[src/rtl/alsu_cmd_sequencer_pkg.sv]
// rtl/alsu_cmd_sequencer_pkg.sv - ALSU opcodes, control-pin layout and command record
package alsu_cmd_sequencer_pkg;

  localparam logic [2:0] OP_AND    = 3'd0;
  localparam logic [2:0] OP_XOR    = 3'd1;
  localparam logic [2:0] OP_ADD    = 3'd2;
  localparam logic [2:0] OP_MULT   = 3'd3;
  localparam logic [2:0] OP_SHIFT  = 3'd4;
  localparam logic [2:0] OP_ROTATE = 3'd5;

  localparam int CTRL_W        = 7;
  localparam int CTRL_CIN      = 6;
  localparam int CTRL_SERIAL   = 5;
  localparam int CTRL_DIR      = 4;
  localparam int CTRL_RED_A    = 3;
  localparam int CTRL_RED_B    = 2;
  localparam int CTRL_BYPASS_A = 1;
  localparam int CTRL_BYPASS_B = 0;

  localparam int CMD_W = 3 + 3 + 3 + CTRL_W;

  typedef struct packed {
    logic [2:0]        a;
    logic [2:0]        b;
    logic [2:0]        opcode;
    logic [CTRL_W-1:0] ctrl;
  } alsu_cmd_t;

  typedef enum logic [1:0] {
    ST_IDLE = 2'd0,
    ST_WAIT = 2'd1,
    ST_HOLD = 2'd2
  } seq_state_t;

endpackage

[src/rtl/alsu_cmd_sequencer_if.sv]
// rtl/alsu_cmd_sequencer_if.sv - command, ALSU drive and result signals of the sequencer
interface alsu_cmd_sequencer_if
  import alsu_cmd_sequencer_pkg::*;
#(
  parameter int TAG_W = 4
);
  logic              cmd_valid;
  logic              cmd_ready;
  logic [2:0]        cmd_a;
  logic [2:0]        cmd_b;
  logic [2:0]        cmd_opcode;
  logic [CTRL_W-1:0] cmd_ctrl;
  logic [TAG_W-1:0]  cmd_tag;

  logic [2:0]        alsu_A;
  logic [2:0]        alsu_B;
  logic [2:0]        alsu_opcode;
  logic [CTRL_W-1:0] alsu_ctrl;
  logic [5:0]        alsu_out;
  logic [15:0]       alsu_leds;

  logic              res_valid;
  logic              res_ready;
  logic [5:0]        res_data;
  logic [TAG_W-1:0]  res_tag;
  logic              res_err;

  modport slave (
    input  cmd_valid, cmd_a, cmd_b, cmd_opcode, cmd_ctrl, cmd_tag,
    input  alsu_out, alsu_leds, res_ready,
    output cmd_ready, alsu_A, alsu_B, alsu_opcode, alsu_ctrl,
    output res_valid, res_data, res_tag, res_err
  );

  modport master (
    output cmd_valid, cmd_a, cmd_b, cmd_opcode, cmd_ctrl, cmd_tag,
    output alsu_out, alsu_leds, res_ready,
    input  cmd_ready, alsu_A, alsu_B, alsu_opcode, alsu_ctrl,
    input  res_valid, res_data, res_tag, res_err
  );
endinterface

[src/rtl/alsu_cmd_sequencer_sync_fifo.sv]
// rtl/alsu_cmd_sequencer_sync_fifo.sv - show-ahead synchronous FIFO with wrap-bit pointers
module sync_fifo #(
  parameter int WIDTH = 8,
  parameter int DEPTH = 4
) (
  input  logic             clk,
  input  logic             rst,
  input  logic             push,
  input  logic [WIDTH-1:0] wdata,
  input  logic             pop,
  output logic [WIDTH-1:0] rdata,
  output logic             full,
  output logic             empty
);
  localparam int AW = $clog2(DEPTH);
  localparam logic [AW:0] PTR_ONE = 1;

  logic [WIDTH-1:0] mem [DEPTH];
  logic [AW:0]      wr_ptr;
  logic [AW:0]      rd_ptr;
  logic             do_push;
  logic             do_pop;

  assign empty   = (wr_ptr == rd_ptr);
  assign full    = (wr_ptr[AW] != rd_ptr[AW]) && (wr_ptr[AW-1:0] == rd_ptr[AW-1:0]);
  assign do_push = push && !full;
  assign do_pop  = pop && !empty;
  assign rdata   = mem[rd_ptr[AW-1:0]];

  always_ff @(posedge clk) begin
    if (do_push) begin
      mem[wr_ptr[AW-1:0]] <= wdata;
    end
  end

  always_ff @(posedge clk or posedge rst) begin
    if (rst) begin
      wr_ptr <= '0;
      rd_ptr <= '0;
    end else begin
      if (do_push) wr_ptr <= wr_ptr + PTR_ONE;
      if (do_pop)  rd_ptr <= rd_ptr + PTR_ONE;
    end
  end
endmodule

[src/rtl/alsu_cmd_sequencer.sv]
// rtl/alsu_cmd_sequencer.sv - queues tagged ALSU commands, issues one at a time, returns results
module alsu_cmd_sequencer
  import alsu_cmd_sequencer_pkg::*;
#(
  parameter int DEPTH    = 4,
  parameter int ALSU_LAT = 2,
  parameter int TAG_W    = 4
) (
  input  logic                 clk,
  input  logic                 rst,
  alsu_cmd_sequencer_if.slave  bus
);
  localparam int CNT_W  = $clog2(ALSU_LAT + 1);
  localparam int FIFO_W = CMD_W + TAG_W;

  seq_state_t        state;
  logic [CNT_W-1:0]  cnt;
  logic [FIFO_W-1:0] fifo_wdata;
  logic [FIFO_W-1:0] fifo_rdata;
  logic              fifo_full;
  logic              fifo_empty;
  logic              push;
  logic              pop;
  alsu_cmd_t         head;
  logic [TAG_W-1:0]  head_tag;
  alsu_cmd_t         drive_q;
  logic [TAG_W-1:0]  flight_tag;
  logic              res_valid_q;
  logic [5:0]        res_data_q;
  logic [TAG_W-1:0]  res_tag_q;
  logic              res_err_q;

  assign fifo_wdata = {bus.cmd_tag, bus.cmd_a, bus.cmd_b, bus.cmd_opcode, bus.cmd_ctrl};
  assign {head_tag, head} = fifo_rdata;
  assign push = bus.cmd_valid && !fifo_full;
  // A new command is issued from IDLE, or on the same edge a held result is consumed.
  assign pop  = !fifo_empty &&
                ((state == ST_IDLE) || (state == ST_HOLD && res_valid_q && bus.res_ready));

  sync_fifo #(
    .WIDTH (FIFO_W),
    .DEPTH (DEPTH)
  ) u_fifo (
    .clk   (clk),
    .rst   (rst),
    .push  (push),
    .wdata (fifo_wdata),
    .pop   (pop),
    .rdata (fifo_rdata),
    .full  (fifo_full),
    .empty (fifo_empty)
  );

  always_ff @(posedge clk or posedge rst) begin
    if (rst) begin
      state       <= ST_IDLE;
      cnt         <= '0;
      drive_q     <= '0;
      flight_tag  <= '0;
      res_valid_q <= 1'b0;
      res_data_q  <= '0;
      res_tag_q   <= '0;
      res_err_q   <= 1'b0;
    end else begin
      if (pop) begin
        drive_q    <= head;
        flight_tag <= head_tag;
        cnt        <= CNT_W'(ALSU_LAT);
      end
      case (state)
        ST_IDLE: begin
          if (pop) state <= ST_WAIT;
        end
        ST_WAIT: begin
          if (cnt != '0) begin
            cnt <= cnt - CNT_W'(1);
          end else begin
            res_data_q  <= bus.alsu_out;
            res_tag_q   <= flight_tag;
            res_err_q   <= |bus.alsu_leds;
            res_valid_q <= 1'b1;
            state       <= ST_HOLD;
          end
        end
        ST_HOLD: begin
          if (res_valid_q && bus.res_ready) begin
            res_valid_q <= 1'b0;
            state       <= pop ? ST_WAIT : ST_IDLE;
          end
        end
        default: state <= ST_IDLE;
      endcase
    end
  end

  assign bus.cmd_ready   = !fifo_full;
  assign bus.alsu_A      = drive_q.a;
  assign bus.alsu_B      = drive_q.b;
  assign bus.alsu_opcode = drive_q.opcode;
  assign bus.alsu_ctrl   = drive_q.ctrl;
  assign bus.res_valid   = res_valid_q;
  assign bus.res_data    = res_data_q;
  assign bus.res_tag     = res_tag_q;
  assign bus.res_err     = res_err_q;
endmodule

[src/flat_wrapper.sv]
// flat-port wrapper written by rule: the top's interface ports become plain ports
module alsu_cmd_sequencer_flat import alsu_cmd_sequencer_pkg::*;
#(
  parameter int DEPTH    = 4,
  parameter int ALSU_LAT = 2,
  parameter int TAG_W    = 4
)
  (clk, rst, bus_cmd_valid, bus_cmd_a, bus_cmd_b, bus_cmd_opcode, bus_cmd_ctrl, bus_cmd_tag, bus_alsu_out, bus_alsu_leds, bus_res_ready, bus_cmd_ready, bus_alsu_A, bus_alsu_B, bus_alsu_opcode, bus_alsu_ctrl, bus_res_valid, bus_res_data, bus_res_tag, bus_res_err);
  alsu_cmd_sequencer_if #(.TAG_W(TAG_W)) bus_i ();
  input  logic clk;
  input  logic rst;
  input wire logic [$bits(bus_i.cmd_valid)-1:0] bus_cmd_valid;
  input wire logic [$bits(bus_i.cmd_a)-1:0] bus_cmd_a;
  input wire logic [$bits(bus_i.cmd_b)-1:0] bus_cmd_b;
  input wire logic [$bits(bus_i.cmd_opcode)-1:0] bus_cmd_opcode;
  input wire logic [$bits(bus_i.cmd_ctrl)-1:0] bus_cmd_ctrl;
  input wire logic [$bits(bus_i.cmd_tag)-1:0] bus_cmd_tag;
  input wire logic [$bits(bus_i.alsu_out)-1:0] bus_alsu_out;
  input wire logic [$bits(bus_i.alsu_leds)-1:0] bus_alsu_leds;
  input wire logic [$bits(bus_i.res_ready)-1:0] bus_res_ready;
  output wire logic [$bits(bus_i.cmd_ready)-1:0] bus_cmd_ready;
  output wire logic [$bits(bus_i.alsu_A)-1:0] bus_alsu_A;
  output wire logic [$bits(bus_i.alsu_B)-1:0] bus_alsu_B;
  output wire logic [$bits(bus_i.alsu_opcode)-1:0] bus_alsu_opcode;
  output wire logic [$bits(bus_i.alsu_ctrl)-1:0] bus_alsu_ctrl;
  output wire logic [$bits(bus_i.res_valid)-1:0] bus_res_valid;
  output wire logic [$bits(bus_i.res_data)-1:0] bus_res_data;
  output wire logic [$bits(bus_i.res_tag)-1:0] bus_res_tag;
  output wire logic [$bits(bus_i.res_err)-1:0] bus_res_err;
  assign bus_i.cmd_valid = bus_cmd_valid;
  assign bus_i.cmd_a = bus_cmd_a;
  assign bus_i.cmd_b = bus_cmd_b;
  assign bus_i.cmd_opcode = bus_cmd_opcode;
  assign bus_i.cmd_ctrl = bus_cmd_ctrl;
  assign bus_i.cmd_tag = bus_cmd_tag;
  assign bus_i.alsu_out = bus_alsu_out;
  assign bus_i.alsu_leds = bus_alsu_leds;
  assign bus_i.res_ready = bus_res_ready;
  assign bus_cmd_ready = bus_i.cmd_ready;
  assign bus_alsu_A = bus_i.alsu_A;
  assign bus_alsu_B = bus_i.alsu_B;
  assign bus_alsu_opcode = bus_i.alsu_opcode;
  assign bus_alsu_ctrl = bus_i.alsu_ctrl;
  assign bus_res_valid = bus_i.res_valid;
  assign bus_res_data = bus_i.res_data;
  assign bus_res_tag = bus_i.res_tag;
  assign bus_res_err = bus_i.res_err;
  alsu_cmd_sequencer #(.DEPTH(DEPTH), .ALSU_LAT(ALSU_LAT), .TAG_W(TAG_W)) u_core (.clk(clk), .rst(rst), .bus(bus_i));
endmodule
[config.mk]
export PLATFORM = asap7
export DESIGN_NAME = alsu_cmd_sequencer_flat
export DESIGN_NICKNAME = d
export VERILOG_FILES = /design/src/rtl/alsu_cmd_sequencer_pkg.sv /design/src/rtl/alsu_cmd_sequencer_if.sv /design/src/rtl/alsu_cmd_sequencer_sync_fifo.sv /design/src/rtl/alsu_cmd_sequencer.sv /design/src/flat_wrapper.sv
export SDC_FILE = /design/constraint.sdc
export NUM_CORES = 1
export LEC_CHECK = 0
export BUFFER_PORTS_ARGS = -buffer_cell BUFx4_ASAP7_75t_R
export CAP_MARGIN = 5
export CORE_ASPECT_RATIO = 0.9
export CORE_MARGIN = 3
export CORE_UTILIZATION = 50
export CORNER = BC
export DETAILED_ROUTE_END_ITERATION = 10
export GPL_TIMING_DRIVEN = 1
export PLACE_DENSITY = 0.72
export RECOVER_POWER = 50
export SLEW_MARGIN = 20
export SYNTH_ARGS = -nofsm -noshare
export SYNTH_HDL_FRONTEND = slang
export SYNTH_SLANG_ARGS = --single-unit
[constraint.sdc]
# times in ps, capacitances in fF
create_clock -name clk -period 220 [get_ports clk]
set_input_delay 22 -clock clk [delete_from_list [all_inputs] [get_ports clk]]
set_output_delay 22 -clock clk [all_outputs]
set_load 2 [all_outputs]
==> out/metrics.cfg <==
[status]
status = finished, violations left
violations = setup timing

[sta]
fin_ws_ps = -27.23
max-slew-margin-rel_pct = 49.82
whs_ps = 3.148
finalCritPeriodShare_pct = 112.4
fin_crit_ps = 247.2
skew_ps = 3.530
setup_viol_count_final = 10
rsz0062_at_grt = false
finalHoldViolCount = 0
worst_slew_pin_slew_ps = 160.6
fmax_ghz = 4.045
slew_violations = 0

[yosys]
ys_ff_latch = 122
synthTopCellsByArea = DFFHQNx1 (27%), DFFASRHQNx1 (19%), OA21x2 (14%)
ys_types = 29
yosysWarnings = 1
synth_area_um2 = 84.84
synth_top_area_cell = DFFHQNx1
synth_top_area_share_pct = 27.50
syn_inst = 622
synth-seq-area-share_pct = 46.26
ys.flop_type = DFFHQNx1
syn_avg_cell_area_um2 = 0.1364
synthArstFlopShare_pct = 34.43

[routing]
drt_pass1_iterations = 4
via_per_inst = 7.160
drt-total-wl_um = 1973
drt-initial-drc-count = 155
wl_per_cell_um = 2.227
ant_nets = 0
vias = 6344
route.detailed.drc = 0

[global_route]
grt_pass1_wl_um = 3047
grt_start_max_net_pins = 83
grtUsageTotal_pct = 6.536
grt_pass1_vias = 5845
grt_remaining_overflow = 0

[placement]
placed_cells = 799
io_buffers = 74
place_area_um2 = 94.90
gp_congestion = 0.5431
dp_hpwl_um = 1330
post-place-ws_ps = 18.66

[hold_path]
hp-class = in -> reg

[final_layout]
layout.nets = 831
fin_cells = 886
antenna-diode-count = 0
final_util_pct = 64.23
layout-drive-gt1-share_pct = 45.86
stdcell_area_um2 = 104.2
area_delta_synth_final_pct = 22.87

[power_and_ir_drop]
switchingPower_mw = 1.851
clockPowerShare_pct = 17.4
sw_frac_of_total_pct = 33.49
internal-power_mw = 3.674
pwr-share-seq_pct = 33.0
p_comb_share_pct = 49.6
ir_worst_vdd_v = 0.01575
leakage_nw = 60.67
powerDensity_nw_per_um2 = 53000

[cts]
cts.sinks = 122
htreeDepth = 4
cts_inserted_buffers = 17
clk_path_buf_depth = 2
insertion_delay_ps = 61
cts.reportedPaths.clkPinSlew_ps = 11
cts-root-buf = BUFx4
cts_tree = built

[die]
die_y_um = 18.36
die_x_um = 19.73
rows = 44
io_pins = 75
die_area_um2 = 362.2
core_um2 = 162.3
initial_core_util_pct = 52.27

[worst_setup_path]
start_kind = flip-flop
required_ps = 276
crit_type = reg -> reg
critPathBufInv = 1
slowest_stage = DFFASRHQNx1
cpPeakStageDelay_ps = 54
cp.arrival_ps = 303
endpoint_kind = flip-flop
cp_top_family = compound AO/OA/AOI/OAI gates
path_max_fanout = 82
crit_chain = BUFx24 -> OA211x2 -> OR5x1 -> OA21x2

[run]
drv_cap = 0

## layer usage
metal	up-vias	wire, um	global-route usage [%]
M3	420	912	12.23
M2	3429	734	14.29
M4	82	226	2.615
M5	0	100	2.839
M6	0	0	0
M7	-	0	0
M1	2413	-	-
## cells by family (layout without fill, tap and decap cells)
group	after synthesis	count (layout)	share of synthesized area [%]
simple gates	171	171	20.12
flops	122	122	46.26
xor+xnor	9	9	1.736
other cells	1	42	0.05156
buf+inv	158	293	11.39
compound gates	161	161	20.43
## worst register-to-register path: cells and delay by family, from the launching register on
family | cells | stage delay, ps
and+or+nand+nor | 1 | 38
AOI/OAI and AO/OA | 2 | 118
DFF | 1 | 54
buffers and inverters | 1 | 32
## final timing paths
kind / cells past startpoint / startpoint / slack [ps] / end
worst max-delay path: 4 / u_core.u_fifo.rd_ptr[1]$_DFFE_PP0P_ / -27 / u_core.bus.alsu_B[0]$_DFFE_PP0P_
worst min-delay path: 4 / bus_alsu_out[1] / 3 / u_core.bus.res_data[1]$_DFFE_PP0P_
worst max register to register: 4 / u_core.u_fifo.rd_ptr[1]$_DFFE_PP0P_ / -27 / u_core.bus.alsu_B[0]$_DFFE_PP0P_
worst min register to register: 1 / u_core.cnt[1]$_DFF_PP0_ / 42 / u_core.cnt[0]$_DFF_PP0_
max in group asynchronous: 4 / rst / 171 / u_core.bus.alsu_opcode[0]$_DFFE_PP0P_
min in group asynchronous: 4 / rst / 18 / u_core.bus.res_err$_DFFE_PP0P_
## cells in the mapped netlist (4+ instances only)
cell / instances
OA211x2: 42
BUFx6f: 14
OR5x1: 22
DFFHQNx1: 80
BUFx2: 33
DFFASRHQNx1: 42
INVx1: 104
OA21x2: 113
OR4x1: 65
XNOR2x2: 4
BUFx3: 5
NAND2x1: 65
OR2x2: 9
## power by group through the flow
stage               combinational [mW]  clock (mW)  sequential [mW]
finish                            2.74       0.960             1.83
CTS                               2.71       0.965             1.83
detailed placement                2.68           0             1.85
global route                      2.85       0.993             1.85
floorplan                         2.30           0             1.82
global placement                  2.65           0             1.84
## layout make-up
class                           instances  area, um^2
Clock buffer                           28       4.957
Inverter                              104       4.549
Timing Repair Buffer                  157       14.78
Tap cell                               88       2.566
Multi-Input combinational cell        341       36.00
Tie cell                               42       1.837
Clock inverter                          4      0.3062
Fill cell                             843       58.06
Sequential cell                       122       39.25
## cells in the final DEF (no fill, tap or decap)
master / count
NOR3x1: 3
OR3x1: 1
XOR2x2: 3
AND3x1: 1
NAND3x1: 1
AND3x2: 1
DFFHQNx1: 80
XNOR2x1: 2
OR2x2: 9
AO21x1: 2
NAND2x2: 2
OAI22x1: 1
BUFx8: 1
BUFx10: 16
BUFx4f: 1
BUFx2: 59
AND4x1: 1
BUFx24: 1
NAND2x1: 63
NOR3x2: 1
OR5x1: 22
OA211x2: 42
AO31x2: 2
BUFx3: 21
BUFx12: 4
OR4x1: 65
NOR2x1: 1
BUFx6f: 7
INVx3: 3
AO32x1: 1
XNOR2x2: 4
TIEHIx1: 42
BUFx4: 75
INVx4: 1
INVx1: 104
DFFASRHQNx1: 42
OA21x2: 113
## metrics by stage
stage / total power [mW] / setup TNS [ps]
6_report: 5.525 / -165.5
3_5_place_dp: 4.527 / 0
2_1_floorplan: 4.118 / 0
3_3_place_gp: 4.495 / 0
5_1_grt: 5.686 / 0
4_1_cts: 5.504 / 0
## timing repair
| action | in CTS | in global routing |
|---|---|---|
| resized for setup | 0 | 2 |
| endpoints found under the setup margin | 0 | 11 |
| endpoints found under the hold margin | 119 | 3 |
| setup buffers | 0 | 4 |
| hold buffers | 49 | 3 |
## state kept, by name, summed over array words and instances (netlist names)
name and count:
u_core.bus.alsu_A 3, u_core.bus.res_data 6, u_core.bus.alsu_ctrl 7, u_core.bus.res_valid 1
u_core.bus.res_err 1, u_core.u_fifo.wr_ptr 3, u_core.bus.alsu_opcode 3, u_core.u_fifo.mem 80
u_core.u_fifo.rd_ptr 3, u_core.flight_tag 4, u_core.bus.res_tag 4, u_core.cnt 2
u_core.bus.alsu_B 3, u_core.state 2
(Power assumes the default switching activity.)
